--- config.mk ---
export PLATFORM = ihp-sg13g2
export DESIGN_NAME = interrupt_priority_engine
export DESIGN_NICKNAME = d
export VERILOG_FILES = /design/src/rtl/ipe_pkg.sv /design/src/rtl/ipe_resolver.sv /design/src/rtl/interrupt_priority_engine.sv
export SDC_FILE = /design/constraint.sdc
export NUM_CORES = 1
export LEC_CHECK = 0
export CAP_MARGIN = 10
export CORE_ASPECT_RATIO = 1.4
export CORE_UTILIZATION = 51
export CTS_CLUSTER_DIAMETER = 50
export CTS_CLUSTER_SIZE = 4
export DETAILED_ROUTE_END_ITERATION = 12
export DONT_BUFFER_PORTS = 1
export PLACE_DENSITY = 0.66
export SLEW_MARGIN = 0
export SYNTH_ARGS = -nofsm -noshare
export SYNTH_HDL_FRONTEND = slang
export SYNTH_SLANG_ARGS = --single-unit
--- constraint.sdc ---
create_clock -name clock -period 5.3 [get_ports clock]
set_input_delay 0.53 -clock clock [delete_from_list [all_inputs] [get_ports clock]]
set_output_delay 0.53 -clock clock [all_outputs]
set_load 0.02 [all_outputs]
--- src/rtl/ipe_pkg.sv ---
// Shared types and width-generic bit helpers for the interrupt priority engine.
// Helpers operate on a 32-bit container; callers pass the live width (2..32).
package ipe_pkg;

    localparam int unsigned MAX_W = 32;

    typedef logic [MAX_W-1:0] vec_t;

    typedef enum logic {
        TRIG_EDGE  = 1'b0,
        TRIG_LEVEL = 1'b1
    } trig_mode_e;

    // Result bit i takes source bit (i + amt) mod w.
    function automatic vec_t rotate_right(input vec_t v, input int unsigned amt, input int unsigned w);
        vec_t        r;
        int unsigned j;
        r = '0;
        for (int unsigned i = 0; i < MAX_W; i++) begin
            if (i < w) begin
                j = (i + amt) % w;
                r[i[4:0]] = v[j[4:0]];
            end
        end
        return r;
    endfunction

    function automatic vec_t rotate_left(input vec_t v, input int unsigned amt, input int unsigned w);
        vec_t        r;
        int unsigned j;
        r = '0;
        for (int unsigned i = 0; i < MAX_W; i++) begin
            if (i < w) begin
                j = (i + amt) % w;
                r[j[4:0]] = v[i[4:0]];
            end
        end
        return r;
    endfunction

    function automatic vec_t lowest_onehot(input vec_t v);
        return v & (~v + vec_t'(1));
    endfunction

    function automatic logic [4:0] onehot_to_bin(input vec_t v);
        logic [4:0] b;
        b = '0;
        for (int unsigned i = 0; i < MAX_W; i++) begin
            if (v[i[4:0]]) b = b | i[4:0];
        end
        return b;
    endfunction

endpackage

--- src/rtl/ipe_resolver.sv ---
// Combinational priority resolution: request winner, nesting qualification and
// highest in-service channel, all relative to the rotating priority pointer.
module ipe_resolver
    import ipe_pkg::*;
#(
    parameter int NUM_IRQ = 8,
    localparam int ID_W = $clog2(NUM_IRQ)
) (
    input  logic [NUM_IRQ-1:0] irr,
    input  logic [NUM_IRQ-1:0] interrupt_mask,
    input  logic [NUM_IRQ-1:0] isr,
    input  logic [ID_W-1:0]    lowest_id,
    input  logic               special_mask_mode,
    input  logic               special_fully_nest,
    output logic [ID_W-1:0]    winner_id,
    output logic               winner_valid,
    output logic [ID_W-1:0]    isr_top_id,
    output logic               isr_top_any
);

    int unsigned        base;
    logic [NUM_IRQ-1:0] eff_isr;
    vec_t               req_rot, eff_rot, isr_rot;
    vec_t               req_oh, eff_oh, isr_oh;
    logic [4:0]         req_pos, eff_pos;

    // Rotating right by the highest-priority channel puts it at bit 0, so the
    // lowest set bit of a rotated vector is its highest-priority member.
    always_comb begin
        base    = (32'(lowest_id) + 32'd1) % NUM_IRQ;
        eff_isr = special_mask_mode ? (isr & ~interrupt_mask) : isr;
        req_rot = rotate_right(vec_t'(irr & ~interrupt_mask), base, NUM_IRQ);
        eff_rot = rotate_right(vec_t'(eff_isr), base, NUM_IRQ);
        isr_rot = rotate_right(vec_t'(isr), base, NUM_IRQ);
        req_oh  = lowest_onehot(req_rot);
        eff_oh  = lowest_onehot(eff_rot);
        isr_oh  = lowest_onehot(isr_rot);
        req_pos = onehot_to_bin(req_oh);
        eff_pos = onehot_to_bin(eff_oh);

        winner_id    = ID_W'(onehot_to_bin(rotate_left(req_oh, base, NUM_IRQ)));
        isr_top_id   = ID_W'(onehot_to_bin(rotate_left(isr_oh, base, NUM_IRQ)));
        isr_top_any  = |isr;
        winner_valid = (|req_rot) &&
                       (!(|eff_rot) || (req_pos < eff_pos) ||
                        (special_fully_nest && (req_pos == eff_pos)));
    end

endmodule

--- src/rtl/interrupt_priority_engine.sv ---
// Rotating-priority interrupt controller with IRR/ISR nesting and EOI handling.
// Optional polled acknowledge port set enabled by defining IPE_POLL_EN.
module interrupt_priority_engine
    import ipe_pkg::*;
#(
    parameter int NUM_IRQ = 8,
    localparam int ID_W = $clog2(NUM_IRQ)
) (
    input  logic               clock,
    input  logic               reset_n,
    input  logic [NUM_IRQ-1:0] irq_in,
    input  logic               level_trigger,
    input  logic [NUM_IRQ-1:0] interrupt_mask,
    input  logic               special_mask_mode,
    input  logic               special_fully_nest,
    input  logic               auto_rotate,
    output logic               int_req,
    input  logic               int_ack,
    output logic               ack_valid,
    output logic [ID_W-1:0]    ack_id,
    output logic               ack_spurious,
    input  logic               eoi_valid,
    input  logic               eoi_specific,
    input  logic [ID_W-1:0]    eoi_id,
    input  logic               set_priority,
    input  logic [ID_W-1:0]    set_priority_id,
    output logic [NUM_IRQ-1:0] irr,
    output logic [NUM_IRQ-1:0] isr
`ifdef IPE_POLL_EN
    ,
    input  logic               poll_req,
    output logic               poll_valid,
    output logic [ID_W-1:0]    poll_id
`endif
);

    logic [NUM_IRQ-1:0] irq_hist;
    logic               armed;
    logic [ID_W-1:0]    lowest_id;
    logic [ID_W-1:0]    winner_id, isr_top_id, lowest_next;
    logic               winner_valid, isr_top_any;
    logic               ack_evt, take;
    logic [NUM_IRQ-1:0] set_bits, clr_bits, rise, irr_next, isr_next;
    trig_mode_e         mode;

    assign mode = trig_mode_e'(level_trigger);

`ifdef IPE_POLL_EN
    assign ack_evt = int_ack | poll_req;
`else
    assign ack_evt = int_ack;
`endif

    ipe_resolver #(.NUM_IRQ(NUM_IRQ)) u_resolver (
        .irr                (irr),
        .interrupt_mask     (interrupt_mask),
        .isr                (isr),
        .lowest_id          (lowest_id),
        .special_mask_mode  (special_mask_mode),
        .special_fully_nest (special_fully_nest),
        .winner_id          (winner_id),
        .winner_valid       (winner_valid),
        .isr_top_id         (isr_top_id),
        .isr_top_any        (isr_top_any)
    );

    // Edge detection stays disarmed for the first cycle out of reset so a line
    // already high when reset releases is not mistaken for a fresh request.
    always_comb begin
        take     = ack_evt & winner_valid;
        set_bits = take ? (NUM_IRQ'(1) << winner_id) : '0;
        clr_bits = '0;
        if (eoi_valid) begin
            if (eoi_specific)     clr_bits = NUM_IRQ'(1) << eoi_id;
            else if (isr_top_any) clr_bits = NUM_IRQ'(1) << isr_top_id;
        end
        rise     = irq_in & ~irq_hist & {NUM_IRQ{armed}};
        irr_next = (mode == TRIG_LEVEL) ? irq_in : ((irr | rise) & irq_in & ~set_bits);
        isr_next = (isr & ~clr_bits) | set_bits;
        lowest_next = lowest_id;
        if (eoi_valid && !eoi_specific && auto_rotate && isr_top_any) lowest_next = isr_top_id;
        if (set_priority) lowest_next = set_priority_id;
    end

    always_ff @(posedge clock or negedge reset_n) begin
        if (!reset_n) begin
            irr          <= '0;
            isr          <= '0;
            irq_hist     <= '0;
            armed        <= 1'b0;
            lowest_id    <= ID_W'(NUM_IRQ - 1);
            int_req      <= 1'b0;
            ack_valid    <= 1'b0;
            ack_id       <= '0;
            ack_spurious <= 1'b0;
        end else begin
            irr       <= irr_next;
            isr       <= isr_next;
            irq_hist  <= irq_in;
            armed     <= 1'b1;
            lowest_id <= lowest_next;
            int_req   <= winner_valid;
            ack_valid <= int_ack;
            if (int_ack) begin
                ack_id       <= winner_valid ? winner_id : ID_W'(NUM_IRQ - 1);
                ack_spurious <= ~winner_valid;
            end
        end
    end

`ifdef IPE_POLL_EN
    always_ff @(posedge clock or negedge reset_n) begin
        if (!reset_n) begin
            poll_valid <= 1'b0;
            poll_id    <= '0;
        end else begin
            poll_valid <= poll_req;
            if (poll_req) poll_id <= winner_valid ? winner_id : ID_W'(NUM_IRQ - 1);
        end
    end
`endif

endmodule

# --- After elaboration in Yosys (flattened, before gate mapping) ---
# Index checks and enable logic that the tools add are counted.
word_totals:
  regBits: 34
  wordCells: 291
  out_inout_bits: 22
  input_bits: 32
op_classes:
  n_eq_ne: 1
  reduce_logical: 21
  muxes: 205
  addsub: 11
  n_bitwise: 24
  n_lt_le_gt_ge: 17
  shifts: 3
op_table:
  columns: ["op", "n"]
  rows:
  - ["32-bit bitwise mux", 14]
  - ["5-bit 2-to-1 mux", 32]
  - ["3-bit 2-to-1 mux", 43]
  - ["1-bit binary-select mux with 3-bit select", 24]
  - ["32-bit by 1-bit adder with 32-bit output (second input constant)", 2]
  - ["32-bit by 8-bit bitwise AND with 32-bit output", 2]
  - ["8-bit by 32-bit bitwise AND with 32-bit output", 2]
  - ["8-bit bitwise AND", 8]
  - ["4-bit 2-to-1 mux", 16]
  - ["8-bit NOT with 32-bit output", 2]
  - ["3-bit by 6-bit less-than comparator with 1-bit output (second input constant)", 8]
  - ["8-bit 2-to-1 mux", 6]
  - ["8-bit NOT", 6]
  - ["1-bit 2-to-1 mux", 42]
  - ["2-bit 2-to-1 mux", 20]
  - ["1-bit demux with 3-bit select", 8]
  - ["3-bit by 1-bit greater-or-equal comparator with 1-bit output (second input constant)", 8]
  - ["8-bit OR reduction", 3]
  - ["1-bit by 3-bit left shift with 8-bit output (first input constant)", 3]
  - ["8-bit OR", 2]
  - ["1-bit logical AND", 13]
  - ["3-bit adder (first input constant)", 4]
  - ["8-bit by 1-bit adder with 8-bit output (second input constant)", 1]
  - ["2-bit by 3-bit adder with 3-bit output (first input constant)", 2]
  - ["other kinds (9)", 11]

# --- Logic depth before layout (Yosys ltp) ---
logic_depth:
  ltp_word: 50
  mapped_depth: 15
  depth_no_buf: 10

# --- Cells and area by module ---
# Synthesis repeated with hierarchy kept, for this count alone.
hier_totals:
  cells_unflattened: 555
  hier_area_um2: 7862.9
by_module_without_submodules:
  columns: ["module", "instances", "area_per_inst_um2", "seq_area_each_um2", "cells_each"]
  rows:
  - ["ipe_resolver", 1, 5106.9, 0.0, 400]
  - ["interrupt_priority_engine", 1, 2756.1, 1665.6, 155]

# --- Worst setup path after synthesis ---
# Ideal clock, no wire load.
synth_path:
  path_type: "input port to flip-flop"
  startpoint: "input special_mask_mode"
  endpoint: "register irr[0]"
  setup_time_ns: 0.117
  t_required_ns: 5.183
  path_buffers: 3
  cell_stages: 13
  slack_ns: 3.127
  arrival_time_ns: 2.056
  cell_sequence: "buf_2 -> nand2_1 -> a22oi_1 -> buf_1 -> mux4_1 -> a21oi_1 -> or3_1 -> a221oi_1 -> nor3_1 -> a221oi_1 -> buf_2 -> nand4_1 -> and3_1"
synth_via:
  elab_chain_cells: 46
  elab_cells_between_ends: 64
  cone_classes: "1 x add/sub; 1 x order compare; 1 x eq/ne; 50 x mux; 5 x bitwise; 6 x reduce/logical"
synth_lines:
  columns: ["element", "line", "rtl"]
  rows:
  - ["start, declared", "interrupt_priority_engine.sv:14", "input logic special_mask_mode,"]
  - ["8-bit 2-to-1 mux *", "ipe_resolver.sv:31", "eff_isr = special_mask_mode ? (isr & ~interrupt_mask) : isr;"]
  - ["1-bit binary-select mux with 3-bit select", "ipe_pkg.sv:22", "r[i[4:0]] = v[j[4:0]];"]
  - ["1-bit 2-to-1 mux (implied by the code)", "ipe_pkg.sv:22", null]
  - ["8-bit NOT with 32-bit output", "ipe_pkg.sv:42", "return v & (~v + vec_t'(1));"]
  - ["32-bit by 1-bit adder with 32-bit output", "ipe_pkg.sv:42", null]
  - ["8-bit by 32-bit bitwise AND with 32-bit output", "ipe_pkg.sv:42", null]
  - ["1-bit 2-to-1 mux", "ipe_pkg.sv:49", "if (v[i[4:0]]) b = b | i[4:0];"]
  - ["2-bit 2-to-1 mux (2 in series)", "ipe_pkg.sv:49", null]
  - ["[... 30 more ...]", null, null]
  - ["1-bit logical OR *", "ipe_resolver.sv:45", "(!(|eff_rot) || (req_pos < eff_pos) ||"]
  - ["1-bit logical AND *", "ipe_resolver.sv:44", "winner_valid = (|req_rot) &&"]
  - ["1-bit bitwise AND *", "interrupt_priority_engine.sv:70", "take = ack_evt & winner_valid;"]
  - ["8-bit 2-to-1 mux *", "interrupt_priority_engine.sv:71", "set_bits = take ? (NUM_IRQ'(1) << winner_id) : '0;"]
  - ["8-bit NOT *", "interrupt_priority_engine.sv:78", "irr_next = (mode == TRIG_LEVEL) ? irq_in : ((irr | rise) & irq_in & ~set_bits);"]
  - ["8-bit bitwise AND *", "interrupt_priority_engine.sv:78", null]
  - ["8-bit 2-to-1 mux *", "interrupt_priority_engine.sv:78", null]
  - ["via irr_next[0]", "interrupt_priority_engine.sv:43", "logic [NUM_IRQ-1:0] set_bits, clr_bits, rise, irr_next, isr_next;"]
  - ["end signal, assigned", "interrupt_priority_engine.sv:97", "irr <= irr_next;"]
  - ["end, declared", "interrupt_priority_engine.sv:27", "output logic [NUM_IRQ-1:0] irr,"]
# Mark *: on every way through the listed nets, which the timed path passes. The rest lies on a longest branch. The select of a mux whose other input is x is not followed.
# A chain may end at the register's enable or synchronous reset.

# --- Final worst setup path ---
layout_path:
  startpoint: "register lowest_id[1]"
  endpoint: "register irr[0]"
layout_via:
  elab_chain_cells: 47
  elab_cells_between_ends: 199
  cone_classes: "10 x add/sub; 17 x order compare; 1 x eq/ne; 1 x shift; 147 x mux; 8 x bitwise; 15 x reduce/logical"
layout_lines:
  columns: ["element", "line", "rtl"]
  rows:
  - ["start, declared", "interrupt_priority_engine.sv:39", "logic [ID_W-1:0] lowest_id;"]
  - ["start signal, assigned", "interrupt_priority_engine.sv:91", "lowest_id <= ID_W'(NUM_IRQ - 1);"]
  - ["start signal, assigned", "interrupt_priority_engine.sv:101", "lowest_id <= lowest_next;"]
  - ["3-bit by 1-bit adder with 3-bit output *", "ipe_resolver.sv:30", "base = (32'(lowest_id) + 32'd1) % NUM_IRQ;"]
  - ["1-bit by 3-bit adder with 3-bit output or 1-bit binary-select mux with 3-bit select (tied branches)", "ipe_pkg.sv:21, ipe_pkg.sv:34, ipe_pkg.sv:22", null]
  - ["1-bit binary-select mux with 3-bit select or 1-bit 2-to-1 mux (tied branches)", "ipe_pkg.sv:22", null]
  - ["1-bit 2-to-1 mux (implied by the code) or 8-bit NOT with 32-bit output (tied branches)", "ipe_pkg.sv:22, ipe_pkg.sv:42", null]
  - ["8-bit NOT with 32-bit output or 32-bit by 1-bit adder with 32-bit output (tied branches)", "ipe_pkg.sv:42", null]
  - ["32-bit by 1-bit adder with 32-bit output or 8-bit by 32-bit bitwise AND with 32-bit output (tied branches)", "ipe_pkg.sv:42", null]
  - ["8-bit by 32-bit bitwise AND with 32-bit output or 32-bit by 8-bit bitwise AND with 32-bit output (tied branches)", null, null]
  - ["1-bit 2-to-1 mux or 32-bit bitwise mux (tied branches)", "ipe_pkg.sv:49, ipe_pkg.sv:35", null]
  - ["[... 32 more ...]", null, null]
  - ["1-bit logical OR or 3-bit 2-to-1 mux (tied branches)", "ipe_resolver.sv:45, ipe_pkg.sv:49", null]
  - ["1-bit logical AND or 3-bit 2-to-1 mux (tied branches)", "ipe_resolver.sv:44, ipe_pkg.sv:49", null]
  - ["1-bit bitwise AND or 1-bit by 3-bit left shift with 8-bit output (tied branches)", "interrupt_priority_engine.sv:70, interrupt_priority_engine.sv:71", null]
  - ["8-bit 2-to-1 mux *", "interrupt_priority_engine.sv:71", null]
  - ["8-bit NOT *", "interrupt_priority_engine.sv:78", null]
  - ["8-bit bitwise AND *", "interrupt_priority_engine.sv:78", null]
  - ["8-bit 2-to-1 mux *", "interrupt_priority_engine.sv:78", null]
  - ["via irr_next[0]", "interrupt_priority_engine.sv:43", null]
# Marks and branches as above.

==> run metrics <==
status complete, no violations; Core Area 15800 um^2; register area share after synthesis 20.1%; max_slew headroom 79.8%; Die Area 26500 um^2; Post-DRT Antenna Nets 0; crit-path max FO 8; fin. max-slew vios 0; first-pass GRT wire length 30.5 mm; HP Class reg2reg; Synth-to-Final Area Change -1.80%; gr usage total 10.4%; Slew @ Worst Pin 0.507 ns; Tcrit/Tclk final 62.1%; CP endpoint kind flip-flop; most common cell after layout, fill and taps aside buf_1; number of top-level pins 54; routability cong. 0.560; setup repair bufs after CTS 0; Remaining Overflow, GRT 0; critical path class reg2reg; largest net degree at the start of global routing 35; Die Ht 186 um; sw power 0.696 mW; Pwr Density 204 nW/um^2; synthesized area per cell 14.3 um^2; routed len/inst 34.4 um; Vias/cell 8.20; Critical Path AT 3.34 ns; Fin. Hold Viols 0; Sw Ratio 42.0%; max-fanout violation count 0; H-Tree Depth 3; Total Power 1.65 mW; crit path time final 3.29 ns; Final Setup Violations 0; sequential power share 28.1%; Synth Flop Type dfrbpq_1; final setup TNS 0 ns; initial antenna violation count 0; Clock Sinks 34; I/O Buffers 0; final WL 19.9 mm; CP required 5.35 ns; # diodes 0; Mapped Cells 578; Tap Cells 0; clock skew 0.00676 ns; post_cts resized 0; Max VDD drop 2.16 mV; Die Width 143 um; Residual DRC 0; dpl cells 564; fraction of layout cells with a size suffix above 1 2.76%; CTS Buf Count 9; Max Clock Freq 304 MHz; CTS tree done; pre-CTS setup slack 2.03 ns; min setup slack post-route 2.01 ns; Pre-antenna DRT Iters 4; Max Cap Violations 0; vias in the first global route 4409; Root Buffer buf_8; Int Pwr 0.959 mW; post-layout util 51.5%; final hold slack 0.358 ns; # rows 39; power share of the combinational group 59.8%; Setup crit start kind flip-flop; Lkg Pwr 513 nW; power share of the clock group 12.1%; Netlist Area Pre-Place 8270 um^2; Ys Warns 1; HPWL Detailed 16.3 mm; initial core utilization 52.4%; Seq cells post-synth 34; CTS Hold Buffers Added 0; Mapped Nets 610; Final #Nets 607; R2R setup slack 2.01 ns; vias 4750; Worst-path clk slew 0.03 ns; commonest cells after routing, fill and taps aside 43 x buf_1, 40 x nand2_1, 38 x nor2_1; final instance area 8120 um^2; Initial DRC Count 532; Placed Area 7880 um^2; setup repair after global routing missed its margin no; Yosys cell types 36; clk buf depth 2; Worst-Skew Late Latency 0.17 ns; Non-Filler Instances 579
==> power by group through the flow <==
stage               combinational [mW]  sequential (mW)  clock (mW)
finish                           0.990            0.466       0.200
global route                      1.07            0.473       0.212
CTS                              0.969            0.467       0.202
detailed placement               0.966            0.469           0
global placement                 0.956            0.469           0
floorplan                        0.808            0.467           0
==> sequential cells by signal, summed over array words and instances, names as in the netlist <==
name,count
irq_hist,8
irr,8
isr,8
ack_id,3
lowest_id,3
ack_spurious,1
ack_valid,1
armed,1
int_req,1
==> cells by family after synthesis <==
group | after synthesis | synth area share (%)
other | 1 | 0.0878
multiplexers | 67 | 22.4
buffers and inverters | 81 | 10.1
XOR/XNOR | 4 | 0.702
AND/OR/NAND/NOR | 257 | 28.9
flip-flops | 34 | 20.1
AO/OA/AOI/OAI | 134 | 17.6
==> worst max-delay path, cell delays in order, from the launching register on <==
cell and delay, ns:
dfrbpq_1 0.20, buf_1 0.15, buf_1 0.18, buf_1 0.19
buf_1 0.26, buf_1 0.29, mux4_1 0.32, mux2_1 0.16
nor2_1 0.16, a21oi_1 0.13, a21oi_1 0.11, nand3b_1 0.12
a221oi_1 0.37, buf_1 0.25, nand4_1 0.17, and3_1 0.12
==> cell usage after synthesis (all sizes together) (4+ instances only) <==
master	number	area share, %
buf	57	8.5
nand2	42	3.8
nor2	39	3.5
a21oi	36	3.9
mux2	35	7.7
dfrbpq	34	20
o21ai	33	3.6
and2	32	3.5
mux4	32	15
a221oi	31	5.4
a22oi	27	3.5
nand3	26	2.9
nor2b	25	2.7
inv	24	1.6
nand2b	23	2.5
nor4	16	2.5
nor3	13	1.4
nand4	9	1.2
a21o	7	1.1
and3	7	1.1
nand3b	7	1.1
or2	5	0.55
or4	5	0.88
and4	4	0.70
or3	4	0.61
==> metal layers <==
metal	track usage (%)	up-vias	wire, um
Metal5	0	-	35
Metal3	14.2	252	8140
Metal1	-	2205	-
Metal4	1.16	4	1700
Metal2	27.7	2289	10100
==> layout make-up <==
cell class	count	area, um^2
inverter	24	132
tie	1	7.26
multi-input combinational	462	5760
fill	920	7660
sequential	34	1670
clock buffer	9	212
timing repair buffer	43	312
clock inverter	6	32.7
==> worst paths after layout <==
check | startpoint | endpoint | cells after the start
worst min register to register | ack_id[1] | ack_id[1] | 2
worst min-delay path | ack_id[1] | ack_id[1] | 2
min in group asynchronous | reset_n | lowest_id[0] | 0
worst max-delay path | lowest_id[1] | irr[0] | 15
max in group asynchronous | reset_n | irr[6] | 0
worst max register to register | lowest_id[1] | irr[0] | 15
(Power assumes the default switching activity.)
